## config.mk

```make
export PLATFORM = asap7
export DESIGN_NAME = rs_parity_lfsr
export DESIGN_NICKNAME = d
export VERILOG_FILES = /design/src/rtl/rs_parity_lfsr_pkg.sv /design/src/rtl/rs_parity_lfsr_gf_const_mul.sv /design/src/rtl/rs_parity_lfsr.sv
export SDC_FILE = /design/constraint.sdc
export NUM_CORES = 1
export LEC_CHECK = 0
export ABC_CLOCK_PERIOD_IN_PS = 340
export BUFFER_PORTS_ARGS = -buffer_cell BUFx2_ASAP7_75t_R
export CAP_MARGIN = 15
export CORE_ASPECT_RATIO = 1.4
export CORE_MARGIN = 1
export CORE_UTILIZATION = 55
export CORNER = BC
export CTS_BUF_LIST = BUFx8_ASAP7_75t_R
export DETAILED_ROUTE_END_ITERATION = 7
export PLACE_DENSITY = 0.84
export SYNTH_ARGS = -nofsm -noshare
export SYNTH_HDL_FRONTEND = slang
export SYNTH_HIERARCHICAL = 1
export SYNTH_MINIMUM_KEEP_SIZE = 0
export SYNTH_SLANG_ARGS = --single-unit
```

## constraint.sdc

```tcl
# times in ps, capacitances in fF
create_clock -name clk -period 340 [get_ports clk]
set_clock_uncertainty 20 [all_clocks]
set_input_delay 17 -clock clk [delete_from_list [all_inputs] [get_ports clk]]
set_output_delay 17 -clock clk [all_outputs]
set_load 0.5 [all_outputs]
```

## src/rtl/rs_parity_lfsr_pkg.sv

```systemverilog
// Shared Reed-Solomon definitions: FSM states, field polynomials, GF multiply and
// generator-polynomial construction (roots alpha^0 .. alpha^(n-1)).
package rs_parity_lfsr_pkg;

    typedef enum logic {
        ST_MSG = 1'b0,
        ST_PAR = 1'b1
    } rs_state_e;

    localparam logic [8:0] RS_PLY_GF256 = 9'h11D;
    localparam logic [4:0] RS_PLY_GF16  = 5'h13;

    // MSB-first shift-and-reduce over w bits; w <= 16.
    function automatic logic [15:0] gf_mul(input logic [15:0] a, input logic [15:0] b,
                                           input logic [16:0] ply, input int w);
        logic [16:0] acc;
        acc = '0;
        for (int i = 15; i >= 0; i--) begin
            if (i < w) begin
                acc = acc << 1;
                if (acc[w]) acc = acc ^ ply;
                if (b[i]) acc = acc ^ {1'b0, a};
            end
        end
        return acc[15:0];
    endfunction

    // g(x) = prod_{k<n} (x + alpha^k), packed g_0..g_{n-1} with g_0 at the LSBs.
    function automatic logic [511:0] rs_gen(input int w, input int n, input logic [16:0] ply);
        logic [15:0]  g [0:32];
        logic [15:0]  root;
        logic [511:0] pk;
        for (int j = 0; j <= 32; j++) g[j] = '0;
        g[0] = 16'd1;
        root = 16'd1;
        for (int k = 0; k < 32; k++) begin
            if (k < n) begin
                for (int j = 32; j >= 1; j--) g[j] = g[j-1] ^ gf_mul(g[j], root, ply, w);
                g[0] = gf_mul(g[0], root, ply, w);
                root = gf_mul(root, 16'd2, ply, w);
            end
        end
        pk = '0;
        for (int j = 0; j < 32; j++) begin
            if (j < n) pk = pk | (512'(g[j]) << (j * w));
        end
        return pk;
    endfunction

    localparam logic [127:0] RS_GEN_255_239 = 128'(rs_gen(8, 16, 17'h11D));

endpackage

```

## src/rtl/rs_parity_lfsr_gf_const_mul.sv

```systemverilog
// Multiply a GF(2^SYM_W) symbol by a fixed coefficient; constant folding
// reduces this to an XOR network.
module rs_parity_lfsr_gf_const_mul
    import rs_parity_lfsr_pkg::*;
#(
    parameter int               SYM_W     = 8,
    parameter logic [SYM_W:0]   FIELD_PLY = 9'h11D,
    parameter logic [SYM_W-1:0] COEF      = '0
) (
    input  logic [SYM_W-1:0] a,
    output logic [SYM_W-1:0] y
);

    assign y = SYM_W'(gf_mul(16'(a), 16'(COEF), 17'(FIELD_PLY), SYM_W));

endmodule

```

## src/rtl/rs_parity_lfsr.sv

```systemverilog
// Systematic RS encoder: passes K_MSG message symbols through while dividing by
// g(x) in an N_PAR-stage remainder chain, then drains the N_PAR parity symbols.
module rs_parity_lfsr
    import rs_parity_lfsr_pkg::*;
#(
    parameter int                     SYM_W     = 8,
    parameter int                     N_PAR     = 16,
    parameter int                     K_MSG     = 239,
    parameter logic [SYM_W:0]         FIELD_PLY = 9'h11D,
    parameter logic [N_PAR*SYM_W-1:0] GEN_COEF  = RS_GEN_255_239
) (
    input  logic             clk,
    input  logic             rst,
    input  logic             clr,
    input  logic             s_valid,
    output logic             s_ready,
    input  logic [SYM_W-1:0] s_data,
    output logic             m_valid,
    input  logic             m_ready,
    output logic [SYM_W-1:0] m_data,
    output logic             m_last
);

    localparam int CNT_MAX = (K_MSG > N_PAR) ? K_MSG : N_PAR;
    localparam int CNT_W   = $clog2(CNT_MAX + 1);

    rs_state_e        state_q, state_d;
    logic [CNT_W-1:0] cnt_q, cnt_d;
    logic [SYM_W-1:0] r_q [N_PAR];
    logic [SYM_W-1:0] r_d [N_PAR];
    logic             m_valid_q, m_valid_d;
    logic [SYM_W-1:0] m_data_q, m_data_d;
    logic             m_last_q, m_last_d;

    logic             adv;
    logic             accept;
    logic [SYM_W-1:0] fb;
    logic [SYM_W-1:0] fbm [N_PAR];

    assign fb = s_data ^ r_q[N_PAR-1];

    for (genvar i = 0; i < N_PAR; i++) begin : g_mul
        rs_parity_lfsr_gf_const_mul #(
            .SYM_W    (SYM_W),
            .FIELD_PLY(FIELD_PLY),
            .COEF     (GEN_COEF[i*SYM_W +: SYM_W])
        ) u_mul (
            .a(fb),
            .y(fbm[i])
        );
    end

    always_comb begin
        adv       = ~m_valid_q | m_ready;
        s_ready   = (state_q == ST_MSG) & adv & ~clr;
        accept    = s_valid & s_ready;
        state_d   = state_q;
        cnt_d     = cnt_q;
        r_d       = r_q;
        m_valid_d = m_valid_q;
        m_data_d  = m_data_q;
        m_last_d  = m_last_q;

        // Abort wins over any handshake; the pending output beat is discarded.
        if (clr) begin
            for (int i = 0; i < N_PAR; i++) r_d[i] = '0;
            cnt_d     = '0;
            state_d   = ST_MSG;
            m_valid_d = 1'b0;
            m_last_d  = 1'b0;
        end else begin
            case (state_q)
                ST_MSG: begin
                    if (accept) begin
                        r_d[0] = fbm[0];
                        for (int i = 1; i < N_PAR; i++) r_d[i] = r_q[i-1] ^ fbm[i];
                        m_data_d  = s_data;
                        m_valid_d = 1'b1;
                        m_last_d  = 1'b0;
                        if (cnt_q == CNT_W'(K_MSG - 1)) begin
                            state_d = ST_PAR;
                            cnt_d   = '0;
                        end else begin
                            cnt_d = cnt_q + CNT_W'(1);
                        end
                    end else if (adv) begin
                        m_valid_d = 1'b0;
                    end
                end
                ST_PAR: begin
                    // Shifting zeros in leaves the chain clear for the next frame.
                    if (adv) begin
                        m_data_d = r_q[N_PAR-1];
                        for (int i = N_PAR - 1; i > 0; i--) r_d[i] = r_q[i-1];
                        r_d[0]    = '0;
                        m_valid_d = 1'b1;
                        m_last_d  = (cnt_q == CNT_W'(N_PAR - 1));
                        if (cnt_q == CNT_W'(N_PAR - 1)) begin
                            state_d = ST_MSG;
                            cnt_d   = '0;
                        end else begin
                            cnt_d = cnt_q + CNT_W'(1);
                        end
                    end
                end
                default: state_d = ST_MSG;
            endcase
        end
    end

    always_ff @(posedge clk or posedge rst) begin
        if (rst) begin
            state_q   <= ST_MSG;
            cnt_q     <= '0;
            for (int i = 0; i < N_PAR; i++) r_q[i] <= '0;
            m_valid_q <= 1'b0;
            m_data_q  <= '0;
            m_last_q  <= 1'b0;
        end else begin
            state_q   <= state_d;
            cnt_q     <= cnt_d;
            for (int i = 0; i < N_PAR; i++) r_q[i] <= r_d[i];
            m_valid_q <= m_valid_d;
            m_data_q  <= m_data_d;
            m_last_q  <= m_last_d;
        end
    end

    assign m_valid = m_valid_q;
    assign m_data  = m_data_q;
    assign m_last  = m_last_q;

endmodule

```

# --- Word level (Yosys, flattened, before mapping) ---
# Index checks and enable logic that the tools add are counted.
word_totals:
  ff_bits: 147
  in_bits: 13
  out_inout_bits: 11
  elab_cells: 177
op_classes:
  n_addsub: 1
  n_eq_ne: 7
  muxes: 64
  n_bitwise: 81
  reduce_logical: 3
ops:
  columns: ["op", "n"]
  rows:
  - ["two-way mux 128 bit", 3]
  - ["XOR 8 bit", 38]
  - ["case mux 128 bit (2 select lines)", 1]
  - ["two-way mux 5 bit", 36]
  - ["NOT 4 bit", 36]
  - ["two-way mux 8 bit", 7]
  - ["case mux 8 bit (2 select lines)", 2]
  - ["two-way mux 1 bit", 12]
  - ["adder 8 x 1 -> 8 bit (second input constant)", 1]
  - ["equality test 8 x 4 -> 1 bit (second input constant)", 1]
  - ["equality test 8 bit (second input constant)", 1]
  - ["case mux 1 bit (2 select lines)", 3]
  - ["!= test 4 bit (second input constant)", 1]
  - ["AND reduction 2 bit", 2]
  - ["AND 1 bit", 3]
  - ["!= test 3 x 2 -> 1 bit (second input constant)", 1]
  - ["!= test 3 bit (second input constant)", 1]
  - ["NOT 1 bit", 3]
  - ["AND reduction 3 bit", 1]
  - ["!= test 2 x 1 -> 1 bit (second input constant)", 1]
  - ["!= test 2 bit (second input constant)", 1]
  - ["OR 1 bit", 1]

# --- Longest topological paths before layout ---
# Gate-level depths: netlist of run 1.
logic_depth:
  depth_word: 24
  depth_mapped: 9
  depth_no_buf: 9

# --- Hierarchy ---
# The synthesis of run 1 kept the hierarchy.
by_module_without_submodules:
  columns: ["mod", "instances", "cells_per_inst", "area_each_um2"]
  rows:
  - ["rs_parity_lfsr", 1, 844, 117.952]
  - ["rs_parity_lfsr_gf_const_mul at g_mul[4].u_mul ...", 2, 21, 3.383]
  - ["rs_parity_lfsr_gf_const_mul at g_mul[0].u_mul ...", 2, 15, 2.537]
  - ["rs_parity_lfsr_gf_const_mul at g_mul[13].u_mul", 1, 19, 3.076]
  - ["rs_parity_lfsr_gf_const_mul at g_mul[12].u_mul", 1, 18, 3.018]
  - ["rs_parity_lfsr_gf_const_mul at g_mul[14].u_mul", 1, 18, 2.974]
  - ["rs_parity_lfsr_gf_const_mul at g_mul[10].u_mul", 1, 18, 2.916]
  - ["rs_parity_lfsr_gf_const_mul at g_mul[3].u_mul", 1, 16, 2.683]
  - ["rs_parity_lfsr_gf_const_mul at g_mul[7].u_mul", 1, 16, 2.654]
  - ["rs_parity_lfsr_gf_const_mul at g_mul[1].u_mul", 1, 16, 2.581]
  - ["rs_parity_lfsr_gf_const_mul at g_mul[5].u_mul", 1, 15, 2.493]
  - ["rs_parity_lfsr_gf_const_mul at g_mul[11].u_mul", 1, 15, 2.347]
  - ["rs_parity_lfsr_gf_const_mul at g_mul[2].u_mul", 1, 14, 2.333]
  - ["rs_parity_lfsr_gf_const_mul at g_mul[6].u_mul", 1, 13, 2.245]
  - ["rs_parity_lfsr_gf_const_mul at g_mul[8].u_mul", 1, 11, 1.575]

# --- Worst setup path before layout of run 1 ---
# OpenSTA, ideal clock, no wires.
synth_path:
  path_kind: "register to register"
  from: "reg r_q[4] (netlist name)"
  to: "reg r_q[53] (netlist name)"
  arrival_ps: 287.9
  t_required_ps: 314.3
  setup_slack_ps: 26.4
  path_stages_with_launch: 10
  n_path_buf: 0
  synth_period_minus_slack_ps: 313.6
  cell_sequence: "DFFASRHQNx1 -> XNOR2x2 -> XNOR2x1 -> XNOR2x1 -> INVx4 -> XNOR2x1 -> XNOR2x1 -> INVx1 -> OR3x1 -> AO32x1"
synth_lines:
  columns: ["item", "line", "text"]
  rows:
  - ["start: declaration", "rs_parity_lfsr.sv:29", "logic [SYM_W-1:0] r_q [N_PAR];"]

==> summary.md, run 1 <==
| Metric | Value |
|---|---|
| Drt pass-1 iters | 4 |
| Fill cell count | 1274 |
| Number of DRC markers in iteration 0 | 312 |
| Final nets | 1313 |
| DP Area | 172 um2 |
| Clock root cell | BUFx8 |
| Setup crit start kind | flop |
| Dpl hpwl | 2.02 mm |
| Inserted Clock Buffers | 17 |
| Avg Cell Area, Syn | 0.145 um2 |
| Clock Tree Buf Depth | 2 |
| Vias after detailed routing | 10600 |
| Area contributors post-synth | DFFASRHQNx1 (35%), XNOR2x2 (17%), XNOR2x1 (8.5%), AO32x1 (6.2%), INVx1 (5.0%) |
| Routed len/inst | 2.07 um |
| First-pass GRT wire length | 4.89 mm |
| MaxCap Viol Count | 0 |
| Worst-Margin Slew | 206 ps |
| Die area | 365 um2 |
| WL final | 3.02 mm |
| Crit-path max FO | 18 |
| Largest net degree at the start of global routing | 85 |
| Die Y | 22.2 um |
| Setup_tns | 0 ps |
| Placer's final routability congestion estimate | 0.560 |
| Setup crit end kind | flop |
| CTS tree | built |
| H-tree depth | 4 |
| Final hold vios | 12 |
| CTS-repair resized insts | 0 |
| Failing checks | hold timing |
| Fin crit share | 88.0% |
| Status | complete, but fails checks |
| Routed Antenna Nets | 0 |
| Min Clock Period, post-route | 299 ps |
| Post-Layout Inst Area | 180 um2 |
| CP Data Required Time | 363 ps |
| Final setup violation count | 0 |
| Mapped Cells | 1105 |
| F_max | 3.34 GHz |
| Final Max Tran Viols | 0 |
| Post-synth top area cell | DFFASRHQNx1 |
| Number of distinct library cells after synthesis | 33 |
| Antenna cells | 0 |
| Grt ovf | 0 |
| Worst EP arrival | 323 ps |
| Worst-Skew Late Latency | 50 ps |
| Worst setup path category | flop to flop |
| Share of cells above drive strength 1 | 28.0% |
| Buffers added on ports | 23 |
| HP Class | input pin to asynchronous set/reset pin |
| # IOs | 24 |
| Final Non-Filler Cells | 1461 |
| Vias in the first global route | 9941 |
| Horiz. Die Dim | 16.4 um |
| Mapped Area | 161 um2 |
| Hold Slack | -4.22 ps |
| Top cell type's share of synthesized area | 34.7% |
| Cells after DPL | 1394 |
| Initial core utilization | 55.8% |
| Core ar. | 288 um2 |
| Max_slew headroom | 35.7% |
| Sequential-to-total area share from yosys stat | 34.7% |
| P&R area growth vs syn | 11.8% |
| CTS clk-pin slew, worst paths | 14 ps |
| Synthesis Warnings | 48 |
| Unrepaired setup endpoints after global routing | false |
| Drt via density | 7.22 |
| DRC | 0 |
| Global router's overall resource usage | 10.3% |
| Row cnt | 74 |
| CTS sink count | 147 |
| Synth Register Bits | 147 |
## registers in the layout, summed over array words and instances (netlist names)
| register | cells |
|---|---|
| r_q | 128 |
| m_data | 8 |
| state_q | 1 |
| m_last | 1 |
| cnt_q | 8 |
| m_valid | 1 |
## kinds of logic (layout without fill, tap and decap cells)
family,after synthesis,count (layout),share of synthesized area [%]
XOR/XNOR,307,307,31.5
AND/OR/NAND/NOR,160,160,8.90
buffers and inverters,246,308,7.96
AO/OA/AOI/OAI,244,244,16.9
flip-flops,147,147,34.7
other,1,147,0.0272
## layout by cell type, fill, tap and decap left out, drive strengths merged
| master | netlist | routed |
|---|---|---|
| AND3 | 5 | 5 |
| NOR2 | 6 | 6 |
| AND2 | 2 | 2 |
| AOI21 | 11 | 11 |
| OR4 | 3 | 3 |
| XNOR2 | 249 | 249 |
| TIEHI | 1 | 147 |
| AO32 | 85 | 85 |
| AND5 | 1 | 1 |
| NAND3 | 1 | 1 |
| OA211 | 9 | 9 |
| OR2 | 4 | 4 |
| OA21 | 1 | 1 |
| DFFASRHQN | 147 | 147 |
| OR5 | 1 | 1 |
| XOR2 | 58 | 58 |
| AO22 | 2 | 2 |
| AO21 | 91 | 91 |
| OAI22 | 45 | 45 |
| AND4 | 4 | 4 |
| BUF | 61 | 110 |
| CKINVDC | 0 | 1 |
| NAND2 | 54 | 54 |
| INV | 185 | 197 |
| OR3 | 79 | 79 |
## per-stage QoR
stage                     setup slack (ps)  util, %
after floorplan                       26.4        -
after global placement                55.1     59.8
after detailed placement              53.4     59.8
final                                 40.9     62.3
after CTS                             49.3     62.3
after global routing                  37.7     62.3
## worst max-delay path: stages (launching register included)
cell and delay, ps:
DFFASRHQNx1 50, XNOR2x2 50, BUFx6f 30, XNOR2x2 31, XNOR2x2 29, XNOR2x2 22
INVx1 6, OR3x1 19, AO32x1 22
## cells in the mapped netlist
cell type,instances
DFFASRHQNx1,147
OR2x2,4
XOR2x2,42
XNOR2x1,78
NAND3x1,1
BUFx2,54
NAND2x1,54
AND4x1,3
XOR2x1,16
AO21x1,85
INVx1,183
AO32x1,85
OR4x2,1
OR3x1,78
AND2x2,2
OA21x2,1
XNOR2x2,171
AOI21x1,11
OAI22x1,45
AO21x2,6
TIEHIx1,1
OR4x1,2
INVx4,2
BUFx3,6
AND3x1,5
NOR2x1,6
OR3x4,1
OR5x1,1
BUFx6f,1
OA211x2,9
AO22x1,2
AND5x1,1
AND4x2,1
## area by class of cell
class / count / area [um2] / share of cell area, %
clock buffer: 19 / 3.32 / 1.85
clock inverter: 13 / 1.40 / 0.779
inverter: 185 / 8.22 / 4.58
multi-input combinational: 711 / 92.3 / 51.4
sequential: 147 / 55.7 / 31.0
tap: 148 / 4.32 / 2.40
tie: 147 / 6.43 / 3.58
timing repair buffer: 91 / 7.87 / 4.38
## final timing paths
kind	endpoint	start	slack, ps	cells past startpoint
max in group asynchronous	cnt_q[3]$_DFFE_PP0P_	rst	207	5
min in group clk	m_data[2]$_DFFE_PP0P_	s_data[2]	2	6
setup / recovery	r_q[117]$_DFFE_PP0P_	r_q[5]$_DFFE_PP0P_	41	8
hold / removal	r_q[57]$_DFFE_PP0P_	rst	-4	4
setup reg to reg	r_q[117]$_DFFE_PP0P_	r_q[5]$_DFFE_PP0P_	41	8
hold reg to reg	m_data[2]$_DFFE_PP0P_	m_data[2]$_DFFE_PP0P_	20	1
## per-layer routing
metal,GRT usage [%],wire length [um]
M4,1.76,282
M3,24.3,1770
M6,0,0
M2,21.8,922
M7,0,0
M5,1.92,47
## timing repair
item | CTS | global route
setup endpoints to repair | 0 | 0
setup buffers | 0 | 0
hold buffers | 34 | 1
hold endpoints to repair | 82 | 1
Power of run 1 is left out: the tool's default activity adds up to more than one toggle a clock period on the data nets, which glitch-free logic cannot reach.
==> inputs of run 2 (changes only) <==
- CORE_ASPECT_RATIO: 1.4 -> 0.7
- SYNTH_HIERARCHICAL: 1 -> default
- SYNTH_MINIMUM_KEEP_SIZE: 0 -> default
==> summary.md, run 2 <==
| Metric | Value |
|---|---|
| Unrepaired setup endpoints after global routing | false |
| F_max | 3.35 GHz (+0.12%) |
| Routed Antenna Nets | 0 (unchanged) |
| First-pass GRT wire length | 4.37 mm (-11%) |
| M3 Wirelength | 1.31 mm (-26%) |
| Horiz. Die Dim | 21.1 um (+28%) |
| M4 routed wirelength | 476 um (+69%) |
| Critical path buffers and inverters | 0 (-2) |
| Mapped Cells | 879 (-20%) |
| Placer's final routability congestion estimate | 0.597 (+6.7%) |
| Main combinational cell family by area after synthesis | XOR/XNOR gates |
| CP delay by family, top | XOR/XNOR gates |
| Area contributors post-synth | DFFASRHQNx1 (40%), XNOR2x2 (16%), XOR2x2 (8.3%), NAND2x1 (6.4%), OAI22x1 (4.9%) |
| M2 wire length | 1.02 mm (+11%) |
| FFs w/ async S/R, synth | 100% (unchanged) |
| # IOs | 24 (unchanged) |
| Post-synth top area cell | DFFASRHQNx1 |
| Final hold vios | 0 (-12) |
| Most used cell, CP | XOR2x2 |
| Hold Crit Start | s_data[7] |
| Crit-path cells | XNOR2x1 > XNOR2x2 > XOR2x2 > XOR2x2 > XOR2x2 > OR3x1 > AO32x1 |
| Core Util, Final | 61.8% (-0.54 points) |
| FF-to-FF setup slack | 41 ps (about the same) |
| Synth Register Bits | 147 (unchanged) |
| Initial core utilization | 55.8% (about the same) |
| Simple-gate share of the synthesized area | 14.4% (+5.5 points) |
| Final Max Tran Viols | 0 (unchanged) |
| HP Class | input pin to flop |
| CP Data Required Time | 354 ps (-10 ps) |
| WL final | 2.84 mm (-5.9%) |
| Worst r2r src | r_q[7]$_DFFE_PP0P_ |
| Die area | 324 um2 (-11%) |
| Adder-Cell Fraction of Synth Area | 0% (unchanged) |
| Maximum vdd drop | 15.9 mV |
| CTS clk-pin slew, worst paths | 13 ps (about the same) |
| Die Y | 15.4 um (-31%) |
| Number of DRC markers in iteration 0 | 241 (-23%) |
| Clock share of power | 9.0% |
| CTS-repair resized insts | 0 (unchanged) |
| Commonest non-fill, non-tap cells in the layout | DFFASRHQNx1 (147), TIEHIx1 (147), XNOR2x2 (138) |
| Most instantiated cells after synthesis | DFFASRHQNx1 (147), XNOR2x2 (138), NAND2x1 (103), XOR2x2 (73), OR3x1 (65) |
| Largest reg by FF count | r_q |
| Status | finished clean |
| Top cell type's share of synthesized area | 39.7% (+5.0 points) |
| Switching portion of total power | 38.1% |
| Post-synth top flop | DFFASRHQNx1 |
| P&R area growth vs syn | 10.8% |
| DRC | 0 (unchanged) |
| MaxCap Viol Count | 0 (unchanged) |
| Clock Tree Buf Depth | 2 (unchanged) |
| Setup_tns | 0 ps (unchanged) |
| Clock root cell | BUFx8 |
| Avg Cell Area, Syn | 0.160 um2 (+9.7%) |
| XOR/XNOR Fraction of Synth Area | 25.7% (-5.7 points) |
| Grt ovf | 0 (unchanged) |
| Drt via density | 7.85 (+8.7%) |
| Flop pwr share | 15.1% |
| Worst-Margin Slew | 224 ps (+18.6 ps) |
| Worst setup path category | flop to flop |
| Power density cells | 40000 mW/mm2 |
| Cells after DPL | 1104 (-21%) |
| Slowest stage delay, CP | 52 ps (+2 ps) |
| Global router's overall resource usage | 11.0% (+0.61 points) |
| Routed len/inst | 2.44 um (+18%) |
| Number of distinct library cells after synthesis | 32 (-3.0%) |
| Vias in the first global route | 7818 (-21%) |
| Buffers added on ports | 23 (unchanged) |
| R2R Path End | r_q[93]$_DFFE_PP0P_ |
| Final nets | 1067 (-19%) |
| H-tree depth | 4 (unchanged) |
| Row cnt | 49 (-34%) |
| Post-Layout Inst Area | 155 um2 (-13%) |
| Setup crit start kind | flop |
| DP Area | 149 um2 (-14%) |
| Share of cells above drive strength 1 | 35.6% (+7.6 points) |
| Synthesis Warnings | 1 (-98%) |
| Setup crit end kind | flop |
| Antenna cells | 0 (unchanged) |
| Hold path cells | 6 |
| Final setup violation count | 0 (unchanged) |
| Dpl hpwl | 1.92 mm (-4.7%) |
| Reg2reg path depth | 7 (-1) |
| Drt pass-1 iters | 6 (+2) |
| Largest net degree at the start of global routing | 84 (-1.2%) |
| Hold Slack | 2.68 ps (+6.90 ps) |
| Logic pwr share | 76.0% |
| Sequential-to-total area share from yosys stat | 39.7% (+5.0 points) |
| Final Non-Filler Cells | 1165 (-20%) |
| CTS tree | built |
| CTS sink count | 147 (unchanged) |
| Worst-Skew Late Latency | 50 ps (about the same) |
| LEAKAGE | 86.1 nW |
| Max_slew headroom | 29.9% (-5.8 points) |
| Worst EP arrival | 313 ps (-10 ps) |
| Vias after detailed routing | 9142 (-13%) |
| Min Clock Period, post-route | 299 ps (-0.369 ps) |
| Most numerous cell in the Yosys netlist | DFFASRHQNx1 |
| Inserted Clock Buffers | 17 (unchanged) |
| Fin crit share | 87.9% (-0.11 points) |
| Int Pwr | 0.00384 W |
| Switch Pwr | 0.00237 W |
| Core ar. | 251 um2 (-13%) |
| Compound-cell area share of the yosys netlist | 15.4% (-1.5 points) |
| Max reg flops | 128 (unchanged) |
| Crit-path max FO | 10 (-8) |
| CP max-delay cell | DFFASRHQNx1 |
| Mapped Area | 140 um2 (-13%) |
| Hold EP | m_data[7]$_DFFE_PP0P_ |
-- run 2: what timing repair did --
item / 4_1_cts / 5_1_grt
hold endpoints to repair: 124 / 2
hold buffers: 27 / 2
setup buffers: 0 / 0
-- run 2: worst max-delay path by stage --
stage,startpoint,endpoint,slack [ps],depth (start not counted)
after detailed placement,r_q[5]$_DFFE_PP0P_,r_q[95]$_DFFE_PP0P_,46,7
after floorplan,rst,cnt_q[0]$_DFFE_PP0P_,28,1
after global placement,r_q[5]$_DFFE_PP0P_,r_q[95]$_DFFE_PP0P_,49,7
after CTS,r_q[7]$_DFFE_PP0P_,r_q[93]$_DFFE_PP0P_,43,7
after global routing,r_q[7]$_DFFE_PP0P_,r_q[93]$_DFFE_PP0P_,36,7
final,r_q[7]$_DFFE_PP0P_,r_q[93]$_DFFE_PP0P_,41,7
-- run 2: layout make-up --
| class | instances | area [um2] |
|---|---|---|
| fill | 1085 | 96.1 |
| multi-input combinational | 624 | 78.0 |
| tie | 147 | 6.43 |
| tap | 98 | 2.86 |
| clock buffer | 22 | 3.85 |
| inverter | 47 | 2.08 |
| timing repair buffer | 70 | 5.77 |
| clock inverter | 10 | 0.685 |
| sequential | 147 | 55.7 |
-- run 2: cells by family after synthesis --
family | after synthesis
other | 1
AOI/OAI and AO/OA | 176
xor gates and xnor gates | 224
buffers and inverters | 107
DFF | 147
and+or+nand+nor | 224
-- run 2: stage by stage --
step / worst slack [ps] / total power, W
final: 41.2 / 0.00621
after detailed placement: 45.9 / 0.00562
after global routing: 35.6 / 0.00638
after global placement: 48.8 / 0.00558
after CTS: 42.9 / 0.00619
after floorplan: 27.9 / 0.00519
-- run 2: layer usage --
layer / up-vias / global-route usage, % / part of all wire (%)
M6: 0 / 0 / 0
M7: - / 0 / 0
M3: 837 / 19.4 / 46
M2: 5128 / 29.0 / 36
M4: 37 / 4.13 / 17
M1: 3140 / - / -
M5: 0 / 1.58 / 1.2
-- run 2: power groups by stage --
stage / Sequential (W) / Combinational, W / Clock (W)
6_report: 0.000936 / 0.00472 / 0.000557
3_5_place_dp: 0.000944 / 0.00467 / 0
3_3_place_gp: 0.000941 / 0.00464 / 0
5_1_grt: 0.000945 / 0.00486 / 0.000577
2_1_floorplan: 0.000926 / 0.00426 / 0
4_1_cts: 0.000934 / 0.00470 / 0.000556
-- run 2: worst min-delay path, cell delays in order --
cell	delay [ps]
BUFx2	10
BUFx2	15
BUFx2	14
NAND2x1	6
OA211x2	16
AOI21x1	6
(Power assumes the default switching activity.)
==> inputs of run 3 (changes only) <==
- CORE_UTILIZATION: 55 -> 47
- PLACE_DENSITY: 0.84 -> 0.65
- SLEW_MARGIN: default -> 40
==> summary.md, run 3 (same netlist as run 2, synthesis figures left out) <==
| Metric | Value |
|---|---|
| CP delay by family, top | XOR/XNOR gates |
| Reg2reg path depth | 7 (unchanged) |
| Final nets | 1071 (+0.37%) |
| Commonest non-fill, non-tap cells in the layout | DFFASRHQNx1 (147), TIEHIx1 (147), XNOR2x2 (138) |
| LEAKAGE | 86.1 nW (about the same) |
| Drt pass-1 iters | 4 (-2) |
| Clock root cell | BUFx8 |
| CP Depth | 7 (unchanged) |
| First-pass GRT wire length | 4.60 mm (+5.1%) |
| Pre-CTS WS | 45.1 ps (-0.722 ps) |
| Unrepaired setup endpoints after global routing | false |
| Die area | 373 um2 (+15%) |
| Slowest stage delay, CP | 49 ps (-3 ps) |
| CP Data Required Time | 356 ps (+2 ps) |
| Buffers added on ports | 23 (unchanged) |
| Number of DRC markers in iteration 0 | 312 (+29%) |
| CTS tree | built |
| Largest reg by FF count | r_q |
| Status | finished clean |
| Core ar. | 294 um2 (+17%) |
| Vias in the first global route | 7706 (-1.4%) |
| FF-to-FF setup slack | 42 ps (about the same) |
| Maximum vdd drop | 12.9 mV (-19%) |
| # IOs | 24 (unchanged) |
| Inserted Clock Buffers | 17 (unchanged) |
| Die Y | 16.5 um (+7.1%) |
| Initial core utilization | 47.6% (-8.1 points) |
| Core Util, Final | 52.9% (-8.9 points) |
| Horiz. Die Dim | 22.6 um (+7.4%) |
| Min Clock Period, post-route | 298 ps (-0.515 ps) |
| HP Class | input pin to flop |
| Routed len/inst | 2.60 um (+6.9%) |
| CTS clk-pin slew, worst paths | 12 ps (about the same) |
| R2R Path End | r_q[95]$_DFFE_PP0P_ |
| Power density cells | 40000 mW/mm2 (+0.18%) |
| Setup_tns | 0 ps (unchanged) |
| F_max | 3.35 GHz (+0.17%) |
| Final setup violation count | 0 (unchanged) |
| Grt ovf | 0 (unchanged) |
| Global router's overall resource usage | 10.2% (-0.76 points) |
| MaxCap Viol Count | 0 (unchanged) |
| Fin crit share | 87.7% (-0.15 points) |
| Worst setup path category | flop to flop |
| Worst r2r src | r_q[5]$_DFFE_PP0P_ |
| Final hold vios | 0 (unchanged) |
| Power Total | 0.00624 W (+0.48%) |
| Worst-Skew Late Latency | 50 ps (about the same) |
| Post-CTS Hold Fix Bufs | 31 (+15%) |
| Max_slew headroom | 44.0% (+14 points) |
| WL final | 3.07 mm (+8.0%) |
| Final WS setup | 41.7 ps (+0.515 ps) |
| Fill cell count | 1396 (+29%) |
| Crit-path max FO | 9 (-1) |
| Max reg flops | 128 (unchanged) |
| Largest net degree at the start of global routing | 86 (+2.4%) |
| Share of cells above drive strength 1 | 35.9% (+0.33 points) |
| Worst Setup EP | r_q[95]$_DFFE_PP0P_ |
| Setup crit start | r_q[5]$_DFFE_PP0P_ |
| Placer's final routability congestion estimate | 0.592 (-0.92%) |
| Dpl hpwl | 2.04 mm (+6.1%) |
| DRC | 0 (unchanged) |
| Drt via density | 7.78 (-0.86%) |
| Antenna cells | 0 (unchanged) |
| Postcts setup bufs | 0 (unchanged) |
| Clock Tree Buf Depth | 2 (unchanged) |
| Vias after detailed routing | 9157 (+0.16%) |
| CTS-repair resized insts | 0 (unchanged) |
| Setup crit end kind | flop |
| Worst-Margin Slew | 179 ps (-45.2 ps) |
| P&R area growth vs syn | 11.1% |
| Most used cell, CP | XNOR2x2 |
| H-tree depth | 4 (unchanged) |
| Final Max Tran Viols | 0 (unchanged) |
| Crit-path cells | XNOR2x2 > XNOR2x2 > XOR2x2 > XOR2x1 > XNOR2x1 > AND5x1 > OR3x2 |
| Critical path buffers and inverters | 0 (unchanged) |
| Setup crit start kind | flop |
| Worst EP arrival | 314 ps (about the same) |
| Row cnt | 53 (+8.2%) |
| Routed Antenna Nets | 0 (unchanged) |
| CTS sink count | 147 (unchanged) |
| CP max-delay cell | DFFASRHQNx1 |
==> run 3: worst reg2reg max path: cells and delay by family, from the launching register on <==
kind	cells	stage delay, ps
XOR/XNOR	5	172
flip-flops	1	49
AND/OR/NAND/NOR	2	45
==> run 3: final cells by class <==
class,count,area [um2],share of cell area [%]
Tap cell,106,3.09,1.98
Clock buffer,22,3.85,2.47
Timing Repair Buffer,74,6.02,3.86
Inverter,47,2.08,1.34
Tie cell,147,6.43,4.12
Sequential cell,147,55.7,35.7
Clock inverter,10,0.671,0.430
Multi-Input combinational cell,624,78.0,50.0
==> run 3: worst min path at each step <==
stage                           from                    end  slack (ps)  cells after the start
3_3_place_gp   m_data[7]$_DFFE_PP0P_  m_data[7]$_DFFE_PP0P_          19                      1
6_report                   s_data[7]  m_data[7]$_DFFE_PP0P_           2                      6
3_5_place_dp   m_data[3]$_DFFE_PP0P_  m_data[3]$_DFFE_PP0P_          20                      1
2_1_floorplan                s_valid   r_q[125]$_DFFE_PP0P_           2                      1
5_1_grt                    s_data[7]  m_data[7]$_DFFE_PP0P_           2                      6
4_1_cts                    s_data[7]  m_data[7]$_DFFE_PP0P_         0.8                      6
==> run 3: per-layer routing <==
metal  GRT usage [%]  vias up  wire length, um
M1                 -     3145                -
M2              28.2     5370             1320
M3              17.9      607             1380
M4              2.54       35              326
M5              1.75        0               35
M6                 0        0                0
M7                 0        -                0
==> run 3: through the flow <==
step | cells | hold WS, ps | area (um2)
global placement | 1113 | 19.4 | 149
detailed placement | 1113 | 19.5 | 149
CTS | 1176 | 0.835 | 156
global route | 1177 | 1.82 | 156
finish | 1177 | 2.27 | 156
floorplan | 1025 | 1.56 | 147
==> run 3: where the power goes <==
part	switching, W	total (W)	internal (W)
clock network	0.000256	0.000559	0.000303
logic	0.00197	0.00475	0.00278
registers	0.000170	0.000937	0.000767
